This run uses the ASAP7 PDK with modified .lib files. The gates' delay, capacitance and power values were changed, so the results differ from those of the original ASAP7. The other PDK files (.lef, .gds, wire RC) are unchanged.

[config.mk]
export PLATFORM = asap7
export DESIGN_NAME = pb_seq_conditioner
export DESIGN_NICKNAME = d
export VERILOG_FILES = /design/src/rtl/pb_seq_conditioner.sv
export SDC_FILE = /design/constraint.sdc
export NUM_CORES = 1
export LEC_CHECK = 0
export ABC_AREA = 1
export BUFFER_PORTS_ARGS = -buffer_cell BUFx2_ASAP7_75t_R
export CORE_UTILIZATION = 40
export CORNER = TC
export CTS_CLUSTER_DIAMETER = 30
export CTS_CLUSTER_SIZE = 30
export DETAILED_ROUTE_END_ITERATION = 12
export PLACE_DENSITY_LB_ADDON = 0.1
export SLEW_MARGIN = 20
export SYNTH_ARGS = -nofsm -noshare
export SYNTH_HDL_FRONTEND = slang
export SYNTH_HIERARCHICAL = 1
export SYNTH_MINIMUM_KEEP_SIZE = 0
export SYNTH_SLANG_ARGS = --single-unit
export TC_NLDM_LIB_FILES = /design/modified/asap7sc7p5t_AO_RVT_TT_nldm_211120.lib /design/modified/asap7sc7p5t_INVBUF_RVT_TT_nldm_220122.lib /design/modified/asap7sc7p5t_OA_RVT_TT_nldm_211120.lib /design/modified/asap7sc7p5t_SIMPLE_RVT_TT_nldm_211120.lib /design/modified/asap7sc7p5t_SEQ_RVT_TT_nldm_220123.lib
[constraint.sdc]
# times in ps, capacitances in fF
create_clock -name clock_n -period 690 [get_ports clock_n]
set_input_delay 207 -clock clock_n [delete_from_list [all_inputs] [get_ports clock_n]]
set_output_delay 207 -clock clock_n [all_outputs]
set_load 2 [all_outputs]
[src/rtl/pb_seq_conditioner.sv]
// Push-button conditioner for the sequencer: synchronises and debounces two
// raw active-low keys, adds optional auto-repeat, and arbitrates colliding pulses.

module pb_seq_btn #(
    parameter int unsigned DB_CYCLES     = 16,
    parameter int unsigned REPEAT_DELAY  = 0,
    parameter int unsigned REPEAT_PERIOD = 8
) (
    input  logic i_clk,
    input  logic i_rst_n,
    input  logic i_key_n,
    output logic o_fire,
    output logic o_held
);
    typedef enum logic [1:0] {IDLE, PRESS_WAIT, HELD, RELEASE_WAIT} state_t;

    localparam logic [15:0] DB_M1  = 16'(DB_CYCLES - 1);
    localparam logic [15:0] RD16   = 16'(REPEAT_DELAY);
    localparam logic [15:0] RP16   = 16'(REPEAT_PERIOD);
    localparam bit          DB_ONE = (DB_CYCLES <= 1);

    state_t      r_state, w_state_nx;
    logic [1:0]  r_sync;
    logic [15:0] r_cnt, w_cnt_nx, w_cnt_inc;
    logic [15:0] r_rcnt, w_rcnt_nx, w_rcnt_inc;
    logic        r_rep_on, w_rep_on_nx;
    logic        r_held;
    logic        w_lvl;

    // Sync flops reset to the released level so reset never looks like a press.
    always_ff @(posedge i_clk or negedge i_rst_n) begin
        if (!i_rst_n) r_sync <= 2'b11;
        else          r_sync <= {r_sync[0], i_key_n};
    end

    assign w_lvl      = ~r_sync[1];
    assign w_cnt_inc  = (r_cnt  == 16'hFFFF) ? r_cnt  : r_cnt  + 16'd1;
    assign w_rcnt_inc = (r_rcnt == 16'hFFFF) ? r_rcnt : r_rcnt + 16'd1;

    always_comb begin
        w_state_nx  = r_state;
        w_cnt_nx    = r_cnt;
        w_rcnt_nx   = r_rcnt;
        w_rep_on_nx = r_rep_on;
        o_fire      = 1'b0;
        case (r_state)
            IDLE: begin
                w_rcnt_nx   = '0;
                w_rep_on_nx = 1'b0;
                w_cnt_nx    = '0;
                if (w_lvl) begin
                    if (DB_ONE) begin
                        w_state_nx = HELD;
                        o_fire     = 1'b1;
                    end else begin
                        w_state_nx = PRESS_WAIT;
                        w_cnt_nx   = 16'd1;
                    end
                end
            end
            PRESS_WAIT: begin
                if (!w_lvl) begin
                    w_state_nx = IDLE;
                    w_cnt_nx   = '0;
                end else if (r_cnt >= DB_M1) begin
                    w_state_nx  = HELD;
                    w_cnt_nx    = '0;
                    w_rcnt_nx   = '0;
                    w_rep_on_nx = 1'b0;
                    o_fire      = 1'b1;
                end else begin
                    w_cnt_nx = w_cnt_inc;
                end
            end
            HELD: begin
                if (!w_lvl) begin
                    if (DB_ONE) begin
                        w_state_nx = IDLE;
                        w_cnt_nx   = '0;
                    end else begin
                        w_state_nx = RELEASE_WAIT;
                        w_cnt_nx   = 16'd1;
                    end
                end else if (REPEAT_DELAY > 0) begin
                    // Count to the first delay, then reload against the period.
                    if (w_rcnt_inc == (r_rep_on ? RP16 : RD16)) begin
                        o_fire      = 1'b1;
                        w_rcnt_nx   = '0;
                        w_rep_on_nx = 1'b1;
                    end else begin
                        w_rcnt_nx = w_rcnt_inc;
                    end
                end
            end
            RELEASE_WAIT: begin
                if (w_lvl) begin
                    w_state_nx = HELD;
                    w_cnt_nx   = '0;
                end else if (r_cnt >= DB_M1) begin
                    w_state_nx = IDLE;
                    w_cnt_nx   = '0;
                end else begin
                    w_cnt_nx = w_cnt_inc;
                end
            end
            default: w_state_nx = IDLE;
        endcase
    end

    always_ff @(posedge i_clk or negedge i_rst_n) begin
        if (!i_rst_n) begin
            r_state  <= IDLE;
            r_cnt    <= '0;
            r_rcnt   <= '0;
            r_rep_on <= 1'b0;
            r_held   <= 1'b0;
        end else begin
            r_state  <= w_state_nx;
            r_cnt    <= w_cnt_nx;
            r_rcnt   <= w_rcnt_nx;
            r_rep_on <= w_rep_on_nx;
            r_held   <= (w_state_nx == HELD) || (w_state_nx == RELEASE_WAIT);
        end
    end

    assign o_held = r_held;
endmodule

module pb_seq_conditioner #(
    parameter int unsigned DB_CYCLES     = 16,
    parameter int unsigned REPEAT_DELAY  = 0,
    parameter int unsigned REPEAT_PERIOD = 8
) (
    input  logic clock_n,
    input  logic reset,
    input  logic key_up_n,
    input  logic key_dn_n,
    output logic pb_seq_up,
    output logic pb_seq_dn,
    output logic pb_conflict,
    output logic up_held,
    output logic dn_held
);
    localparam int NUM_BTN = 2;

    logic [NUM_BTN-1:0] w_key_n, w_fire, w_held;
    logic               r_up, r_dn, r_conf;

    assign w_key_n = {key_dn_n, key_up_n};

    for (genvar g = 0; g < NUM_BTN; g++) begin : g_btn
        pb_seq_btn #(
            .DB_CYCLES    (DB_CYCLES),
            .REPEAT_DELAY (REPEAT_DELAY),
            .REPEAT_PERIOD(REPEAT_PERIOD)
        ) u_btn (
            .i_clk  (clock_n),
            .i_rst_n(reset),
            .i_key_n(w_key_n[g]),
            .o_fire (w_fire[g]),
            .o_held (w_held[g])
        );
    end

    // Masking with the previous output keeps every pulse output one cycle wide.
    always_ff @(posedge clock_n or negedge reset) begin
        if (!reset) begin
            r_up   <= 1'b0;
            r_dn   <= 1'b0;
            r_conf <= 1'b0;
        end else begin
            r_up   <= w_fire[0] & ~w_fire[1] & ~r_up;
            r_dn   <= w_fire[1] & ~w_fire[0] & ~r_dn;
            r_conf <= w_fire[0] &  w_fire[1] & ~r_conf;
        end
    end

    assign pb_seq_up   = r_up;
    assign pb_seq_dn   = r_dn;
    assign pb_conflict = r_conf;
    assign up_held     = w_held[0];
    assign dn_held     = w_held[1];
endmodule

[asap7_excerpts/config.mk]
# Some lines of asap7/config.mk
# The design's config.mk overrides what is set with ?=.
export DONT_USE_CELLS          = *x1p*_ASAP7* *xp*_ASAP7*
export DONT_USE_CELLS          += SDF* ICG*
export PLACE_DENSITY ?= 0.60
export MIN_ROUTING_LAYER       ?= M2
export MIN_CLK_ROUTING_LAYER   ?= M4
export MAX_ROUTING_LAYER       ?= M7
[asap7_excerpts/tech.lef]
# Some lines of asap7/lef/asap7_tech_1x_201209.lef
LAYER M2
  TYPE ROUTING ;
  DIRECTION HORIZONTAL ;
  WIDTH 0.018 ;
  PITCH 0.045 0.036 ;
END M2
LAYER M3
  TYPE ROUTING ;
  DIRECTION VERTICAL ;
  PITCH 0.036 ;
  WIDTH 0.018 ;
END M3
LAYER M4
  TYPE ROUTING ;
  DIRECTION HORIZONTAL ;
  PITCH 0.048 ;
  WIDTH 0.024 ;
END M4
LAYER M5
  TYPE ROUTING ;
  DIRECTION VERTICAL ;
  PITCH 0.048 ;
  WIDTH 0.024 ;
END M5
LAYER M6
  TYPE ROUTING ;
  DIRECTION HORIZONTAL ;
  PITCH 0.064 ;
  WIDTH 0.032 ;
END M6
LAYER M7
  TYPE ROUTING ;
  DIRECTION VERTICAL ;
  PITCH 0.064 ;
  WIDTH 0.032 ;
  TYPE ROUTING ;
  DIRECTION VERTICAL ;
END M7
# Some lines of asap7/lef/asap7sc7p5t_28_R_1x_220121a.lef
SITE asap7sc7p5t
  CLASS CORE ;
  SIZE 0.054 BY 0.270 ;
END asap7sc7p5t
[asap7_excerpts/setRC.tcl]
# Some lines of asap7/setRC.tcl
# Resistance in kohm and capacitance in fF, per um of wire. Final timing uses extracted values instead.
set_layer_rc -layer M2 -resistance 4.62311E-02 -capacitance 1.84542E-01
set_layer_rc -layer M3 -resistance 3.63251E-02 -capacitance 1.53955E-01
set_layer_rc -layer M4 -resistance 2.03083E-02 -capacitance 1.89434E-01
set_layer_rc -layer M5 -resistance 1.93005E-02 -capacitance 1.71593E-01
set_layer_rc -layer M6 -resistance 1.18619E-02 -capacitance 1.76146E-01
set_layer_rc -layer M7 -resistance 1.25311E-02 -capacitance 1.47030E-01
set_wire_rc -signal -resistance 3.23151E-02 -capacitance 1.73323E-01
set_wire_rc -clock -resistance 5.13971E-02 -capacitance 1.44549E-01
[asap7_excerpts/modified/cells.lib]
/* Modified .lib (not the original ASAP7 values) */
/* Excerpt of the modified library that the flow read. Cells: for some kinds of gate, the type with
   the most instances after synthesis (run 1). It also covers part of the worst setup path after
   synthesis (run 1). Delay tables are given for some arcs of that path, cut to the rows and columns
   near its slews and loads. Further tables are examples, with their first few index points only.
   Units and nominal conditions, the same in each file, are given once. Other cells, attributes and
   tables are omitted. */
/* /design/modified/asap7sc7p5t_AO_RVT_TT_nldm_211120.lib (modified) */
library (asap7sc7p5t_AO_RVT_TT_nldm_211120) {
  delay_model : table_lookup;
  capacitive_load_unit (1,ff);
  leakage_power_unit : "1pW";
  time_unit : "1ps";
  voltage_unit : "1V";
  nom_voltage : 0.7;
  lu_table_template (delay_template_7x7_x1) {
    variable_1 : input_net_transition;
    variable_2 : total_output_net_capacitance;
  }
  power_lut_template (power_template_7x7_x1) {
    variable_1 : input_transition_time;
    variable_2 : total_output_net_capacitance;
  }
  cell (AOI21x1_ASAP7_75t_R) {
    area : 0.11664;
    leakage_power () {
      value : 165.047;
    }
    pin (Y) {
      direction : output;
      function : "(!A1 * !B) + (!A2 * !B)";
      timing () {
        related_pin : "A1";
        timing_sense : negative_unate;
        timing_type : combinational;
        cell_rise (delay_template_7x7_x1) {
          index_1 ("5, 10, 20");
          index_2 ("0.36, 0.72, 1.44");
          values ( \
            "8.30623, 9.8596, 12.8444", \
            "9.57409, 11.1127, 14.1154", \
            "11.4658, 13.3181, 16.6548" \
          );
        }
      }
      internal_power () {
        related_pin : "B";
        when : "(!A1 * !A2)";
        rise_power (power_template_7x7_x1) {
          index_1 ("5, 10, 20");
          index_2 ("0.36, 0.72, 1.44");
          values ( \
            "0.342437, 0.347765, 0.354267", \
            "0.334681, 0.341308, 0.347304", \
            "0.334328, 0.334245, 0.336325" \
          );
        }
      }
    }
    pin (A1) {
      direction : input;
      capacitance : 1.12365;
      rise_capacitance : 1.10982;
      fall_capacitance : 1.12365;
    }
    pin (A2) {
      direction : input;
      capacitance : 0.972922;
      rise_capacitance : 0.972922;
      fall_capacitance : 0.97209;
    }
    pin (B) {
      direction : input;
      capacitance : 1.14571;
      rise_capacitance : 1.14571;
      fall_capacitance : 1.14372;
    }
  }
}
/* /design/modified/asap7sc7p5t_INVBUF_RVT_TT_nldm_220122.lib (modified) */
library (asap7sc7p5t_INVBUF_RVT_TT_nldm_211120) {
  lu_table_template (delay_template_7x7_x1) {
    variable_1 : input_net_transition;
    variable_2 : total_output_net_capacitance;
  }
  cell (INVx1_ASAP7_75t_R) {
    area : 0.04374;
    leakage_power () {
      value : 129.943;
    }
    pin (Y) {
      direction : output;
      function : "!A";
    }
    pin (A) {
      direction : input;
      capacitance : 0.533138;
      rise_capacitance : 0.533138;
      fall_capacitance : 0.532896;
    }
  }
  cell (INVx5_ASAP7_75t_R) {
    area : 0.10206;
    pin (Y) {
      direction : output;
      function : "!A";
      timing () {
        related_pin : "A";
        timing_sense : negative_unate;
        timing_type : combinational;
        cell_rise (delay_template_7x7_x1) {
          index_1 ("40, 80, 160");
          index_2 ("2.88, 5.76, 11.52");
          values ( \
            "24.2597, 32.2254, 44.2239", \
            "32.5962, 43.737, 60.4319", \
            "43.9591, 59.1729, 82.3342" \
          );
        }
      }
    }
    pin (A) {
      direction : input;
      capacitance : 2.50044;
      rise_capacitance : 2.49998;
      fall_capacitance : 2.50044;
    }
  }
}
/* /design/modified/asap7sc7p5t_OA_RVT_TT_nldm_211120.lib (modified) */
library (asap7sc7p5t_OA_RVT_TT_nldm_211120) {
  lu_table_template (delay_template_7x7_x1) {
    variable_1 : input_net_transition;
    variable_2 : total_output_net_capacitance;
  }
  cell (OAI21x1_ASAP7_75t_R) {
    area : 0.11664;
    leakage_power () {
      value : 364.221;
    }
    pin (Y) {
      direction : output;
      function : "(!A1 * !A2) + (!B)";
      timing () {
        related_pin : "A1";
        timing_sense : negative_unate;
        timing_type : combinational;
        cell_rise (delay_template_7x7_x1) {
          index_1 ("5, 10, 20");
          index_2 ("0.72, 1.44, 2.88");
          values ( \
            "12.6046, 16.0813, 22.9814", \
            "14.4553, 17.9669, 24.9106", \
            "18.2941, 21.9881, 28.9558" \
          );
        }
      }
    }
    pin (A1) {
      direction : input;
      capacitance : 1.17914;
      rise_capacitance : 1.17914;
      fall_capacitance : 1.16287;
    }
    pin (A2) {
      direction : input;
      capacitance : 1.00965;
      rise_capacitance : 1.00965;
      fall_capacitance : 1.00957;
    }
    pin (B) {
      direction : input;
      capacitance : 1.32573;
      rise_capacitance : 1.32346;
      fall_capacitance : 1.32573;
    }
  }
}
/* /design/modified/asap7sc7p5t_SIMPLE_RVT_TT_nldm_211120.lib (modified) */
library (asap7sc7p5t_SIMPLE_RVT_TT_nldm_211120) {
  lu_table_template (delay_template_7x7_x1) {
    variable_1 : input_net_transition;
    variable_2 : total_output_net_capacitance;
  }
  power_lut_template (power_template_7x7_x1) {
    variable_1 : input_transition_time;
    variable_2 : total_output_net_capacitance;
  }
  cell (AND2x2_ASAP7_75t_R) {
    area : 0.08748;
    leakage_power () {
      value : 283.096;
    }
    pin (Y) {
      direction : output;
      function : "(A * B)";
      timing () {
        related_pin : "A";
        timing_sense : positive_unate;
        timing_type : combinational;
        cell_rise (delay_template_7x7_x1) {
          index_1 ("5, 10");
          index_2 ("1.44, 2.88, 5.76");
          values ( \
            "23.5459, 27.8878, 35.4313", \
            "25.0136, 29.3424, 36.915" \
          );
        }
      }
    }
    pin (A) {
      direction : input;
      capacitance : 0.381828;
      rise_capacitance : 0.381828;
      fall_capacitance : 0.371381;
    }
    pin (B) {
      direction : input;
      capacitance : 0.415794;
      rise_capacitance : 0.41556;
      fall_capacitance : 0.415794;
    }
  }
  cell (NAND2x1_ASAP7_75t_R) {
    area : 0.08748;
    leakage_power () {
      value : 186.12;
    }
    pin (Y) {
      direction : output;
      function : "(!A) + (!B)";
      timing () {
        related_pin : "A";
        timing_sense : negative_unate;
        timing_type : combinational;
        cell_rise (delay_template_7x7_x1) {
          index_1 ("5, 10");
          index_2 ("0.72, 1.44");
          values ( \
            "12.3487, 15.8761", \
            "14.3901, 18.0333" \
          );
        }
      }
    }
    pin (A) {
      direction : input;
      capacitance : 0.980281;
      rise_capacitance : 0.980281;
      fall_capacitance : 0.944431;
    }
    pin (B) {
      direction : input;
      capacitance : 0.980428;
      rise_capacitance : 0.978955;
      fall_capacitance : 0.980428;
    }
  }
  cell (NOR2x2_ASAP7_75t_R) {
    area : 0.1458;
    leakage_power () {
      value : 239.624;
    }
    pin (Y) {
      direction : output;
      function : "(!A * !B)";
      timing () {
        related_pin : "A";
        timing_sense : negative_unate;
        timing_type : combinational;
        cell_rise (delay_template_7x7_x1) {
          index_1 ("5, 10");
          index_2 ("1.44, 2.88");
          values ( \
            "10.5557, 13.7931", \
            "12.2437, 15.5021" \
          );
        }
      }
      internal_power () {
        related_pin : "B";
        rise_power (power_template_7x7_x1) {
          index_1 ("5, 10");
          index_2 ("1.44, 2.88");
          values ( \
            "0.607423, 0.615491", \
            "0.592955, 0.607204" \
          );
        }
      }
    }
    pin (A) {
      direction : input;
      capacitance : 1.6991;
      rise_capacitance : 1.63912;
      fall_capacitance : 1.6991;
    }
    pin (B) {
      direction : input;
      capacitance : 1.80473;
      rise_capacitance : 1.80473;
      fall_capacitance : 1.7983;
    }
  }
  cell (TIEHIx1_ASAP7_75t_R) {
    area : 0.04374;
    leakage_power () {
      value : 2.11317;
    }
    pin (H) {
      direction : output;
      function : "1";
    }
  }
}
/* /design/modified/asap7sc7p5t_SEQ_RVT_TT_nldm_220123.lib (modified) */
library (asap7sc7p5t_SEQ_RVT_TT_nldm_220123) {
  lu_table_template (delay_template_7x7) {
    variable_1 : input_net_transition;
    variable_2 : total_output_net_capacitance;
  }
  power_lut_template (passive_power_template_7x1) {
    variable_1 : input_transition_time;
  }
  cell (DFFASRHQNx1_ASAP7_75t_R) {
    area : 0.37908;
    leakage_power () {
      value : 706.96;
    }
    pin (QN) {
      direction : output;
      function : "IQN";
      timing () {
        related_pin : "CLK";
        timing_sense : non_unate;
        timing_type : rising_edge;
        cell_fall (delay_template_7x7) {
          index_1 ("5, 10");
          index_2 ("2.88, 5.76, 11.52");
          values ( \
            "70.5769, 84.6776, 107.373", \
            "72.3927, 86.4932, 109.194" \
          );
        }
      }
    }
    pin (CLK) {
      direction : input;
      capacitance : 0.499931;
      rise_capacitance : 0.499931;
      fall_capacitance : 0.497984;
      internal_power () {
        when : "(!D * !RESETN * !SETN * !QN)";
        rise_power (passive_power_template_7x1) {
          index_1 ("5, 10");
          values ( \
            "0.315077, 0.311647" \
          );
        }
      }
    }
    pin (D) {
      direction : input;
      capacitance : 0.606613;
      rise_capacitance : 0.606613;
      fall_capacitance : 0.603455;
    }
    pin (RESETN) {
      direction : input;
      capacitance : 0.798973;
      rise_capacitance : 0.798973;
      fall_capacitance : 0.79631;
    }
    pin (SETN) {
      direction : input;
      capacitance : 1.16581;
      rise_capacitance : 1.16342;
      fall_capacitance : 1.16581;
    }
    ff (IQN,IQNN) {
      clear : "!SETN";
      clocked_on : "CLK";
      next_state : "!D";
      preset : "!RESETN";
    }
  }
}
The following results are with the modified .lib, not the original.
After elaboration in Yosys (flattened, before gate mapping). Index checks and enable logic that the tools add are counted.

Input port bits: 4. Register bits: 45.

Bitwise logic cells: 11. Add/sub/neg operators: 2. Magnitude comparators: 2. Reduce and logical (&&, ||, !) cells: 4. Equality and inequality tests: 14. Multiplexer cells: 34.

Operators with widths (count): 16-bit two-way mux (10); 16-bit one-hot mux with 4 select lines (2); 16-bit by 1-bit adder with 16-bit output, second input constant (2); 16-bit equality test, second input constant (2); 16-bit by 4-bit greater-or-equal comparator with 1-bit output, second input constant (2); 2-bit two-way mux (12); 2-bit equality test, second input constant (8); 2-bit one-hot mux with 4 select lines (2); 1-bit two-way mux (8); 1-bit bitwise AND (6); 1-bit NOT (5); 2-bit by 1-bit equality test with 1-bit output, second input constant (2); 2-bit zero test (2); 2-bit by 1-bit inequality test with 1-bit output, second input constant (2); 1-bit logical OR (2).

Depth between registers and ports, before layout. Gate-level depths: netlist (run 1).

Depth in word-level cells: 7. Depth in mapped cells: 6.

Modules after synthesis. The synthesis (run 1) kept the hierarchy.

Modules (own cells, without submodules): pb_seq_btn (times used 2, area each 6.707 um2, cells an instance 44); pb_seq_conditioner (times used 1, area each 1.939 um2, cells an instance 13).

Least setup slack after synthesis (run 1). OpenSTA, ideal clock, no wires.

Path type: register -> output. Start: register g_btn[1].u_btn.r_held. End: output dn_held. Cell stages (with the launch flop): 2. Arrival time: 119.6 ps. Data required time: 483.0 ps. Path slack: 363.4 ps. Path through: DFFASRHQNx1 -> INVx5.

RTL lines: from (decl) (line 27) `logic r_held;`; from (signal assigned) (line 122) `r_held <= (w_state_nx == HELD) || (w_state_nx == RELEASE_WAIT);`; to (decl) (line 142) `output logic dn_held`.

No word-level cell between the ends.

Final worst setup path (run 1).
Start: register g_btn[0].u_btn.r_held. End: output up_held.

RTL lines: from (decl) (line 27); from (signal assigned) (line 122); to (decl) (line 141) `output logic up_held,`.

No word-level cell between the ends.

Use of the excerpt's cells after synthesis (run 1).
Instances and area: DFFASRHQNx1 (count 19, area of all instances 7.203 um2); INVx1 (count 14, area of all instances 0.612 um2); AOI21x1 (count 10, area of all instances 1.166 um2); NOR2x2 (count 9, area of all instances 1.312 um2); NAND2x1 (count 7, area of all instances 0.612 um2); AND2x2 (count 4, area of all instances 0.350 um2); TIEHIx1 (count 3, area of all instances 0.131 um2); OAI21x1 (count 2, area of all instances 0.233 um2); INVx5 (count 2, area of all instances 0.204 um2); types not in the excerpt (8) (count 31, area of all instances 3.528 um2); total (count 101, area of all instances 15.353 um2).

Cell delays on the worst setup path before layout (run 1). OpenSTA, ideal clock, no wires.

Path type: register -> output. Launch clock arrival: 0.0 ps.

Arcs: DFFASRHQNx1 (pins CLK to QN, edges rise to fall, slew at the input 0.0 ps, fanout 4, load 5.66 fF, arc delay 82.4 ps); INVx5 (pins A to Y, edges fall to rise, slew at the input 58.6 ps, fanout 4, load 5.65 fF, arc delay 37.2 ps).

Arrival time: 119.6 ps. Data required time: 483.0 ps. Path slack: 363.4 ps.

The following results are with the modified .lib, not the original.
==> results.cfg, run 1 <==
[grt]
grt_pass1_wl_um = 370
grt_util_m4_pct = 1.72
grt_start_max_net_pins = 20
grtUsagem2_pct = 9.60
gr-usage-m3_pct = 8.25
grt_usage_pct = 4.33
grt_pass1_vias = 854
grt_overflow_total = 0
busiest_layer = M2

[place]
post-place-ws_ps = 314
place_hpwl_um = 172
place_congestion = 0.488
portBuffers = 8
dpl_cell_area_sq_um = 17.9

[synthesis]
synth.most_common_cell = DFFASRHQNx1
syn_area_sq_um = 15.4
synth.top_cell.area_share_pct = 46.9
synth_comb_area_leader = simple AND/OR/NAND/NOR gates
ys_types = 17
synth_commonest_cells = 19 x DFFASRHQNx1, 14 x INVx1, 10 x AOI21x1
yosysSeqAreaShare_pct = 46.9
synthArstFlopShare_pct = 100
yosysTopAreaCell = DFFASRHQNx1
synth_ff_type = DFFASRHQNx1
syn_inst = 101
ys_warn_count = 34
synth-simple-area-share_pct = 29.8
synthXorXnorAreaFrac_pct = 0
synth_compound_area_share_pct = 15.0
avgSynthCellArea_sq_um = 0.152
yosys.area_share.adder_pct = 0
synthTopCellsByArea = DFFASRHQNx1 47%, NOR2x2 8.5%, AOI21x1 7.6%, NOR3x1 6.3%, NOR2x1 4.6%
ys_ff_latch = 19

[detailed_routing]
wirelength_um = 207
ant_nets = 0
via_count = 874
drc_errors = 0
detailedRoute.firstIterationViolations = 31
wl_m3_um = 98
wl_m2_um = 88
dr_wl_m4_um = 14
first_pass_iters = 3
wl_per_cell_um = 1.20
via_per_inst = 5.05

[critical_path]
ff2ff_path_depth = 6
reg2reg_to = pb_conflict$_DFF_PN0_
slowest_delay_ps = 100
cp.arrival_ps = 266
cp-start-kind = flop
crit_type = reg -> out
cp.required_ps = 483
critPathMaxFanout = 4
endpoint_kind = output port
worstPathBufferInverterCount = 2
critical_path.cell_chain = INVx5, BUFx2
path_delay_family = flip-flops
r2r-start = g_btn[0].u_btn/r_state[0]$_DFF_PN0_
critPathSlowestCell = DFFASRHQNx1
ff2ff_setup_slack_ps = 423

[sta]
min_period_over_period_pct = 68.6
tns_ps = 0
fmax_mhz = 2110
hold_viol = 0
finalClockSkew_ps = 6.35
fin_ws_ps = 217
drv_slew = 0
min_period_ps = 473
rsz0062_at_grt = false
worst_pin_slew_ps = 157
setup-violations-final = 0
hold_slack_ps = 49.6
slew_headroom_pct = 51.0

[clock_network]
cts_hold_buf = 0
cts.repair.resized = 0
numCtsBuffers = 3
cts_sinks = 19
clk-insertion-delay-late_ps = 81
ctsRootBufferMaster = BUFx2
cts_tree = done
htreeDepth = 1
cts.clk_slew.worst_paths_ps = 56
clockBufferDepth = 2
cts_setup_buffers = 0

[power]
pwr_density_cell_nw_per_um2 = 2830
p_leak_nw = 22.1
peakVddDrop_uv = 1080

[die]
num_rows = 22
core-area_sq_um = 36.6
die_area_sq_um = 67.2
die_w_um = 8.20
start_util_pct = 42.0
chipHeight_um = 8.20
io_pins = 9

[final_layout]
drive_above_1_share_pct = 26.4
fill_cells = 216
post-route-util_pct = 49.9
antenna-diode-count = 0
syn_to_final_growth_pct = 18.8
final_nets = 134
final_area_sq_um = 18.2

[status]
status = finished clean

[worst_hold_path]
hold_path_end = g_btn[0].u_btn/r_sync[1]$_DFF_PN1_
whs_path_depth = 1
worstHoldPathType = reg -> reg
hp-start = g_btn[0].u_btn/r_sync[0]$_DFF_PN1_

[job]
maxCapViolCount = 0
-- metrics by stage --
step            power, W  instances
3_3_place_gp   0.0000342        169
2_1_floorplan  0.0000328        117
4_1_cts        0.0000520        173
6_report       0.0000515        173
3_5_place_dp   0.0000343        169
5_1_grt        0.0000533        173
-- logic make-up after synthesis --
family / after synthesis
compound gates: 20
buf+inv: 21
simple gates: 38
flops: 19
other cells: 3
-- sequential cells by signal, summed over array words and instances (netlist names) --
name	flops
g_btn.u_btn/r_cnt	8
g_btn.u_btn/r_sync	4
g_btn.u_btn/o_held	2
g_btn.u_btn/r_state	2
pb_conflict	1
pb_seq_dn	1
pb_seq_up	1
-- worst max-delay path by stage --
stage                     slack (ps)      end                              start  cells after the start
after global placement           317  dn_held  g_btn[1].u_btn/o_held$_DFFE_PN0P_                      2
after CTS                        214  up_held  g_btn[0].u_btn/o_held$_DFFE_PN0P_                      2
after global routing             204  up_held  g_btn[0].u_btn/o_held$_DFFE_PN0P_                      2
after detailed placement         314  up_held  g_btn[0].u_btn/o_held$_DFFE_PN0P_                      2
after floorplan                  363  dn_held  g_btn[1].u_btn/o_held$_DFFE_PN0P_                      1
final                            217  up_held  g_btn[0].u_btn/o_held$_DFFE_PN0P_                      2
-- final cells by class --
type                    count  area (sq um)  share of cell area (%)
repair buffers              8         0.583                    3.20
flip-flops and latches     19          7.20                    39.5
tie cells                  19         0.831                    4.56
clock buffers               4         0.321                    1.76
well taps                  44          1.28                    7.03
inverters                  21          1.14                    6.24
multi-input cells          58          6.88                    37.7
-- placed cells by master, fill, tap and decap left out, drive strengths merged --
cell type,n
INV,21
OA21,2
OAI21,2
AND2,4
NAND3,4
DFFASRHQN,19
TIEHI,19
NAND2,7
BUF,12
AO21,4
NOR3,6
NOR2,17
AOI211,2
AOI21,10
-- worst reg2reg max path: stages, from the launching register on --
cell	delay, ps
DFFASRHQNx1	93
INVx2	37
NAND3x1	41
NOR2x1	21
AND2x2	36
NAND2x1	26
NOR2x2	13
-- report_power, final --
group	internal, W	total (W)	switching, W
clock network	0.00000811	0.0000183	0.0000101
registers	0.0000259	0.0000271	0.00000127
logic	0.00000216	0.00000615	0.00000397
-- metal layers --
layer  up-vias  share of wire, %
M5           0               2.4
M6           0                 0
M7           -                 0
M3          26                47
M1         347                 -
M2         494                43
M4           7               6.8
Note: power is estimated with default switching activity, not from simulation.
==> run 2: changes to the inputs <==
ABC_AREA = 0   (was 1)
clock period = 386 ps   (was 690 ps; I/O delays follow)
The following results are with the modified .lib, not the original.
==> run 2 against run 1 <==
  * Wire length fell by 15%
  * Final area fell by 14%
  * Register-to-register slack got worse by 350 ps
  * Combinational power rose by 34%
  * Power rose by 73%
  * Sequential share of layout area rose by 6.5 points
  * Die area fell by 11%
  * Synthesized area fell by 15%
  * Largest power group unchanged
  * Flip-flop and latch count did not move
  * Critical path depth did not move
==> results.cfg, run 2 <==
[status]
status = finished clean

[synthesis]
synth_ff_type = DFFASRHQNx1
syn_area_sq_um = 13.1
ys_types = 21
syn_inst = 86
synthArstFlopShare_pct = 100
synthTopCellsByArea = DFFASRHQNx1 55%, INVx1 5.7%, AND2x2 4.0%, AO32x1 3.6%, AND3x1 3.3%
yosysTopAreaCell = DFFASRHQNx1
avgSynthCellArea_sq_um = 0.152
ys_ff_latch = 19
synth.most_common_cell = DFFASRHQNx1
synth.top_cell.area_share_pct = 55.1
ys_warn_count = 34
yosysSeqAreaShare_pct = 55.1
synth_commonest_cells = 19 x DFFASRHQNx1, 17 x INVx1, 6 x AND2x2

[critical_path]
ff2ff_setup_slack_ps = 69
cp.required_ps = 270
crit_type = reg -> out
reg2reg_to = pb_conflict$_DFF_PN0_
r2r-start = g_btn[0].u_btn/r_cnt[0]$_DFFE_PN0P_
critPathMaxFanout = 5
startpoint = g_btn[0].u_btn/o_held$_DFFE_PN0P_
ff2ff_path_depth = 4
cp-start-kind = flop
cp.arrival_ps = 251
endpoint_kind = output port

[die]
start_util_pct = 42.7
die_w_um = 7.71
chipHeight_um = 7.71
die_area_sq_um = 59.5
io_pins = 9
num_rows = 20
core-area_sq_um = 30.6

[power]
pwr_density_cell_nw_per_um2 = 5700
p_leak_nw = 20.5
finalPower_w = 0.0000892
peakVddDrop_uv = 2350

[detailed_routing]
wl_m3_um = 80
detailedRoute.firstIterationViolations = 37
drc_errors = 0
ant_nets = 0
via_per_inst = 5.06
wirelength_um = 175
dr_wl_m4_um = 17
first_pass_iters = 3
wl_m2_um = 71
via_count = 774
wl_per_cell_um = 1.14

[final_layout]
syn_to_final_growth_pct = 19.9
largest_reg_flops = 8
multiInputGateArea_sq_um = 4.58
reg.largest.list = g_btn.u_btn/r_cnt (8), g_btn.u_btn/r_sync (4)
mostFrequentLayoutCells = 19 x DFFASRHQNx1, 19 x TIEHIx1, 15 x INVx1
final_nets = 118
drive_above_1_share_pct = 31.0
antenna-diode-count = 0
seqCellArea_sq_um = 7.20
fill_cells = 185
final_cell_count_no_fill = 153
top_register = g_btn.u_btn/r_cnt

[job]
maxCapViolCount = 0

[clock_network]
ctsRootBufferMaster = BUFx2
cts_sinks = 19
cts_tree = done
htreeDepth = 1
clk-insertion-delay-late_ps = 80
cts.clk_slew.worst_paths_ps = 56
clockBufferDepth = 2
numCtsBuffers = 3

[place]
portBuffers = 8
placed_cells = 149
place_hpwl_um = 132
place_congestion = 0.516

[sta]
hold_slack_ps = 36.6
hold_viol = 0
worst_pin_slew_ps = 158
finalClockSkew_ps = 6.49
fmax_mhz = 2720
tns_ps = 0
slew_headroom_pct = 50.7
drv_slew = 0
min_period_over_period_pct = 95.1
min_period_ps = 367
rsz0062_at_grt = false
setup-violations-final = 0

[grt]
grt_overflow_total = 0
grt_pass1_vias = 745
grt_start_max_net_pins = 20
grt_usage_pct = 4.13
grt_pass1_wl_um = 316

[worst_hold_path]
hp-start = key_up_n
hold_path_end = g_btn[0].u_btn/r_sync[0]$_DFF_PN1_
whs_path_depth = 1
worstHoldPathType = in -> reg
==> run 2: report_power, final <==
group | internal, W | switching, W | leakage (nW)
combinational | 0.00000363 | 0.00000460 | 12.6
sequential | 0.0000463 | 0.00000237 | 7.32
clock | 0.0000145 | 0.0000178 | 0.512
==> run 2: critical path: stages (launching register included) <==
cell	delay [ps]
DFFASRHQNx1	84
INVx2	37
BUFx2	50
==> run 2: worst max-delay path by stage <==
stage	endpoint	slack (ps)	cells past startpoint
6_report	up_held	19	2
5_1_grt	dn_held	5	2
4_1_cts	dn_held	0.02	2
3_5_place_dp	pb_seq_up$_DFF_PN0_	76	4
3_3_place_gp	pb_seq_up$_DFF_PN0_	79	4
2_1_floorplan	pb_seq_dn$_DFF_PN0_	76	5
==> run 2: metrics by stage <==
step                      setup slack [ps]  instance area, sq um  utilization (%)
after floorplan                       76.1                  13.8                -
after global placement                78.9                  15.3             50.0
after detailed placement              75.8                  15.3             50.0
after CTS                           0.0200                  15.6             51.0
after global routing                  5.06                  15.7             51.1
final                                 19.0                  15.7             51.1
==> run 2: layer usage <==
metal / vias up / track usage (%) / part of all wire (%)
M1: 315 / - / -
M2: 414 / 9.79 / 41
M3: 38 / 6.87 / 46
M4: 7 / 1.96 / 9.7
M5: 0 / 2.07 / 2.9
M6: 0 / 0 / 0
M7: - / 0 / 0
==> run 2: kinds of logic (layout without fill, tap and decap cells) <==
| kind of cell | after synthesis | after routing | share of synthesized area (%) |
|---|---|---|---|
| simple gates | 27 | 27 | 19.6 |
| buf+inv | 21 | 32 | 8.82 |
| flops | 19 | 19 | 55.1 |
| compound gates | 12 | 12 | 10.5 |
| xor+xnor | 4 | 4 | 4.91 |
| other cells | 3 | 19 | 1.00 |
==> run 2: final cells by class <==
cell class,instances,share of cell area (%)
inverter,19,5.68
timing repair buffer,9,4.28
tap,40,7.45
sequential,19,46.0
clock buffer,4,2.05
tie,19,5.31
multi-input combinational,43,29.2
==> run 2: repair_timing <==
action                     in CTS  in global routing
resized for setup               0                  2
setup endpoints to repair       0                  2
setup buffers                   0                  0
hold buffers                    0                  0
==> run 3: changes to the inputs <==
ABC_AREA = 1   (was 0)
The following results are with the modified .lib, not the original.
==> run 3 against run 2 <==
  * Cell count is 14% higher
  * Via count is 17% higher
  * Die area is 13% higher
  * Critical path depth stayed put
  * First-iteration DRC count is 24% lower
  * Clock skew is 0.24 ps higher
  * Setup slack worse by 8.0 ps
  * Flip-flop and latch count stayed put
  * Highest routed layer unchanged
  * Global-route usage is 0.29 points higher
  * Count of clock-buffer cells in the layout stayed put
  * Core utilization is 0.74 points lower
==> results.cfg, run 3 (synthesis results as in run 1) <==
[power]
seqPwrFrac_pct = 52.4
comb_power_share_pct = 11.9
swShare_pct = 30.2
p_leak_nw = 22.8
p_sw_w = 0.0000279
peakVddDrop_uv = 1400
internal_power_w = 0.0000646
pwr_density_cell_nw_per_um2 = 5020
clock_power_share_pct = 35.7

[critical_path]
crit_type = reg -> out
r2r-start = g_btn[0].u_btn/r_state[0]$_DFF_PN0_
reg2reg_to = pb_conflict$_DFF_PN0_
cp-start-kind = flop
endpoint_kind = output port
cp.arrival_ps = 259
ff2ff_path_depth = 6
ff2ff_setup_slack_ps = 120
cp.required_ps = 270
critPathMaxFanout = 4

[sta]
slew_headroom_pct = 49.7
min_period_over_period_pct = 97.2
worst_pin_slew_ps = 161
min_period_ps = 375
tns_ps = 0
finalClockSkew_ps = 6.74
rsz0062_at_grt = false
setup-violations-final = 0
fmax_mhz = 2670
drv_slew = 0
hold_viol = 0

[job]
maxCapViolCount = 0

[worst_hold_path]
hp-start = key_dn_n
whs_path_depth = 1
hold_path_end = g_btn[1].u_btn/r_sync[0]$_DFF_PN1_
worstHoldPathType = in -> reg

[detailed_routing]
wl_per_cell_um = 1.21
first_pass_iters = 2
detailedRoute.firstIterationViolations = 28
ant_nets = 0
via_count = 903
via_per_inst = 5.16
drc_errors = 0
wirelength_um = 212

[place]
place_hpwl_um = 170
portBuffers = 8
place_congestion = 0.488

[final_layout]
post-route-util_pct = 50.4
reg.largest.list = g_btn.u_btn/r_cnt (8), g_btn.u_btn/r_sync (4)
largest_reg_flops = 8
seqCellArea_sq_um = 7.20
fill_cells = 195
syn_to_final_growth_pct = 20.0
multiInputGateArea_sq_um = 6.88
top_register = g_btn.u_btn/r_cnt
final_nets = 136
drive_above_1_share_pct = 27.5
antenna-diode-count = 0
mostFrequentLayoutCells = 19 x DFFASRHQNx1, 19 x TIEHIx1, 14 x INVx1

[clock_network]
cts.clk_slew.worst_paths_ps = 58
clk-insertion-delay-late_ps = 81
htreeDepth = 1
cts_sinks = 19
cts_hold_buf = 0
numCtsBuffers = 3
clockBufferDepth = 2
ctsRootBufferMaster = BUFx2
cts_tree = done

[grt]
grt_pass1_wl_um = 377
grt_usage_pct = 4.42
grt_start_max_net_pins = 20
grt_pass1_vias = 824
grt_overflow_total = 0

[die]
die_w_um = 8.20
core-area_sq_um = 36.6
chipHeight_um = 8.20
start_util_pct = 42.0
die_area_sq_um = 67.2
num_rows = 22
io_pins = 9

[status]
status = finished clean
-- run 3: cell count changes in the layout (fill, tap and decap cells not counted), moves of 4 or more --
cell	previous run	this run
NOR2x1	2	8
NOR3x1	0	6
NAND2x1	2	7
NAND3x1	0	4
AND3x2	4	0
AO32x1	4	0
AND3x1	5	0
AOI21x1	0	10
NOR2x2	0	9
-- run 3: critical path, cell delays in order (launching register included) --
cell         delay [ps]
DFFASRHQNx1          96
INVx5                33
BUFx2                49
-- run 3: final cells by class --
cell class | instances | share of cell area, %
Clock buffer | 4 | 1.74
Inverter | 21 | 6.17
Multi-Input combinational cell | 58 | 37.3
Sequential cell | 19 | 39.1
Tap cell | 44 | 6.96
Tie cell | 19 | 4.51
Timing Repair Buffer | 10 | 4.19
-- run 3: timing repair --
action	CTS	global route
setup endpoints to repair	0	2
resized for setup	0	1
setup buffers	0	2
-- run 3: worst max path at each step --
stage / from / end / slack, ps
2_1_floorplan: g_btn[0].u_btn/r_state[0]$_DFF_PN0_ / pb_conflict$_DFF_PN0_ / 145
3_3_place_gp: g_btn[1].u_btn/o_held$_DFFE_PN0P_ / dn_held / 105
3_5_place_dp: g_btn[1].u_btn/o_held$_DFFE_PN0P_ / dn_held / 101
4_1_cts: g_btn[1].u_btn/o_held$_DFFE_PN0P_ / dn_held / 0.3
5_1_grt: g_btn[1].u_btn/o_held$_DFFE_PN0P_ / dn_held / 3
6_report: g_btn[0].u_btn/o_held$_DFFE_PN0P_ / up_held / 11
-- run 3: through the flow --
| stage | instances | instance area, sq um | total power (W) | setup WS (ps) | hold WS, ps |
|---|---|---|---|---|---|
| 2_1_floorplan | 117 | 16.1 | 0.0000587 | 145 | 55.5 |
| 3_3_place_gp | 169 | 17.9 | 0.0000612 | 105 | 57.0 |
| 3_5_place_dp | 169 | 17.9 | 0.0000613 | 101 | 57.2 |
| 4_1_cts | 173 | 18.2 | 0.0000936 | 0.313 | 33.2 |
| 5_1_grt | 175 | 18.4 | 0.0000959 | 2.63 | 29.5 |
| 6_report | 175 | 18.4 | 0.0000926 | 11.0 | 35.3 |
-- run 3: power groups by stage --
stage               registers (W)   logic [W]  clock network [W]
floorplan               0.0000500  0.00000868                  0
global placement        0.0000502   0.0000110                  0
detailed placement      0.0000502   0.0000110                  0
CTS                     0.0000485   0.0000110          0.0000341
global route            0.0000487   0.0000118          0.0000355
finish                  0.0000485   0.0000110          0.0000330
-- run 3: routing by layer --
metal	GRT usage [%]	up-vias	wire length (um)
M2	11.0	518	93
M1	-	351	-
M7	0	-	0
M3	7.82	27	99
M6	0	0	0
M4	1.60	7	15
M5	1.42	0	4
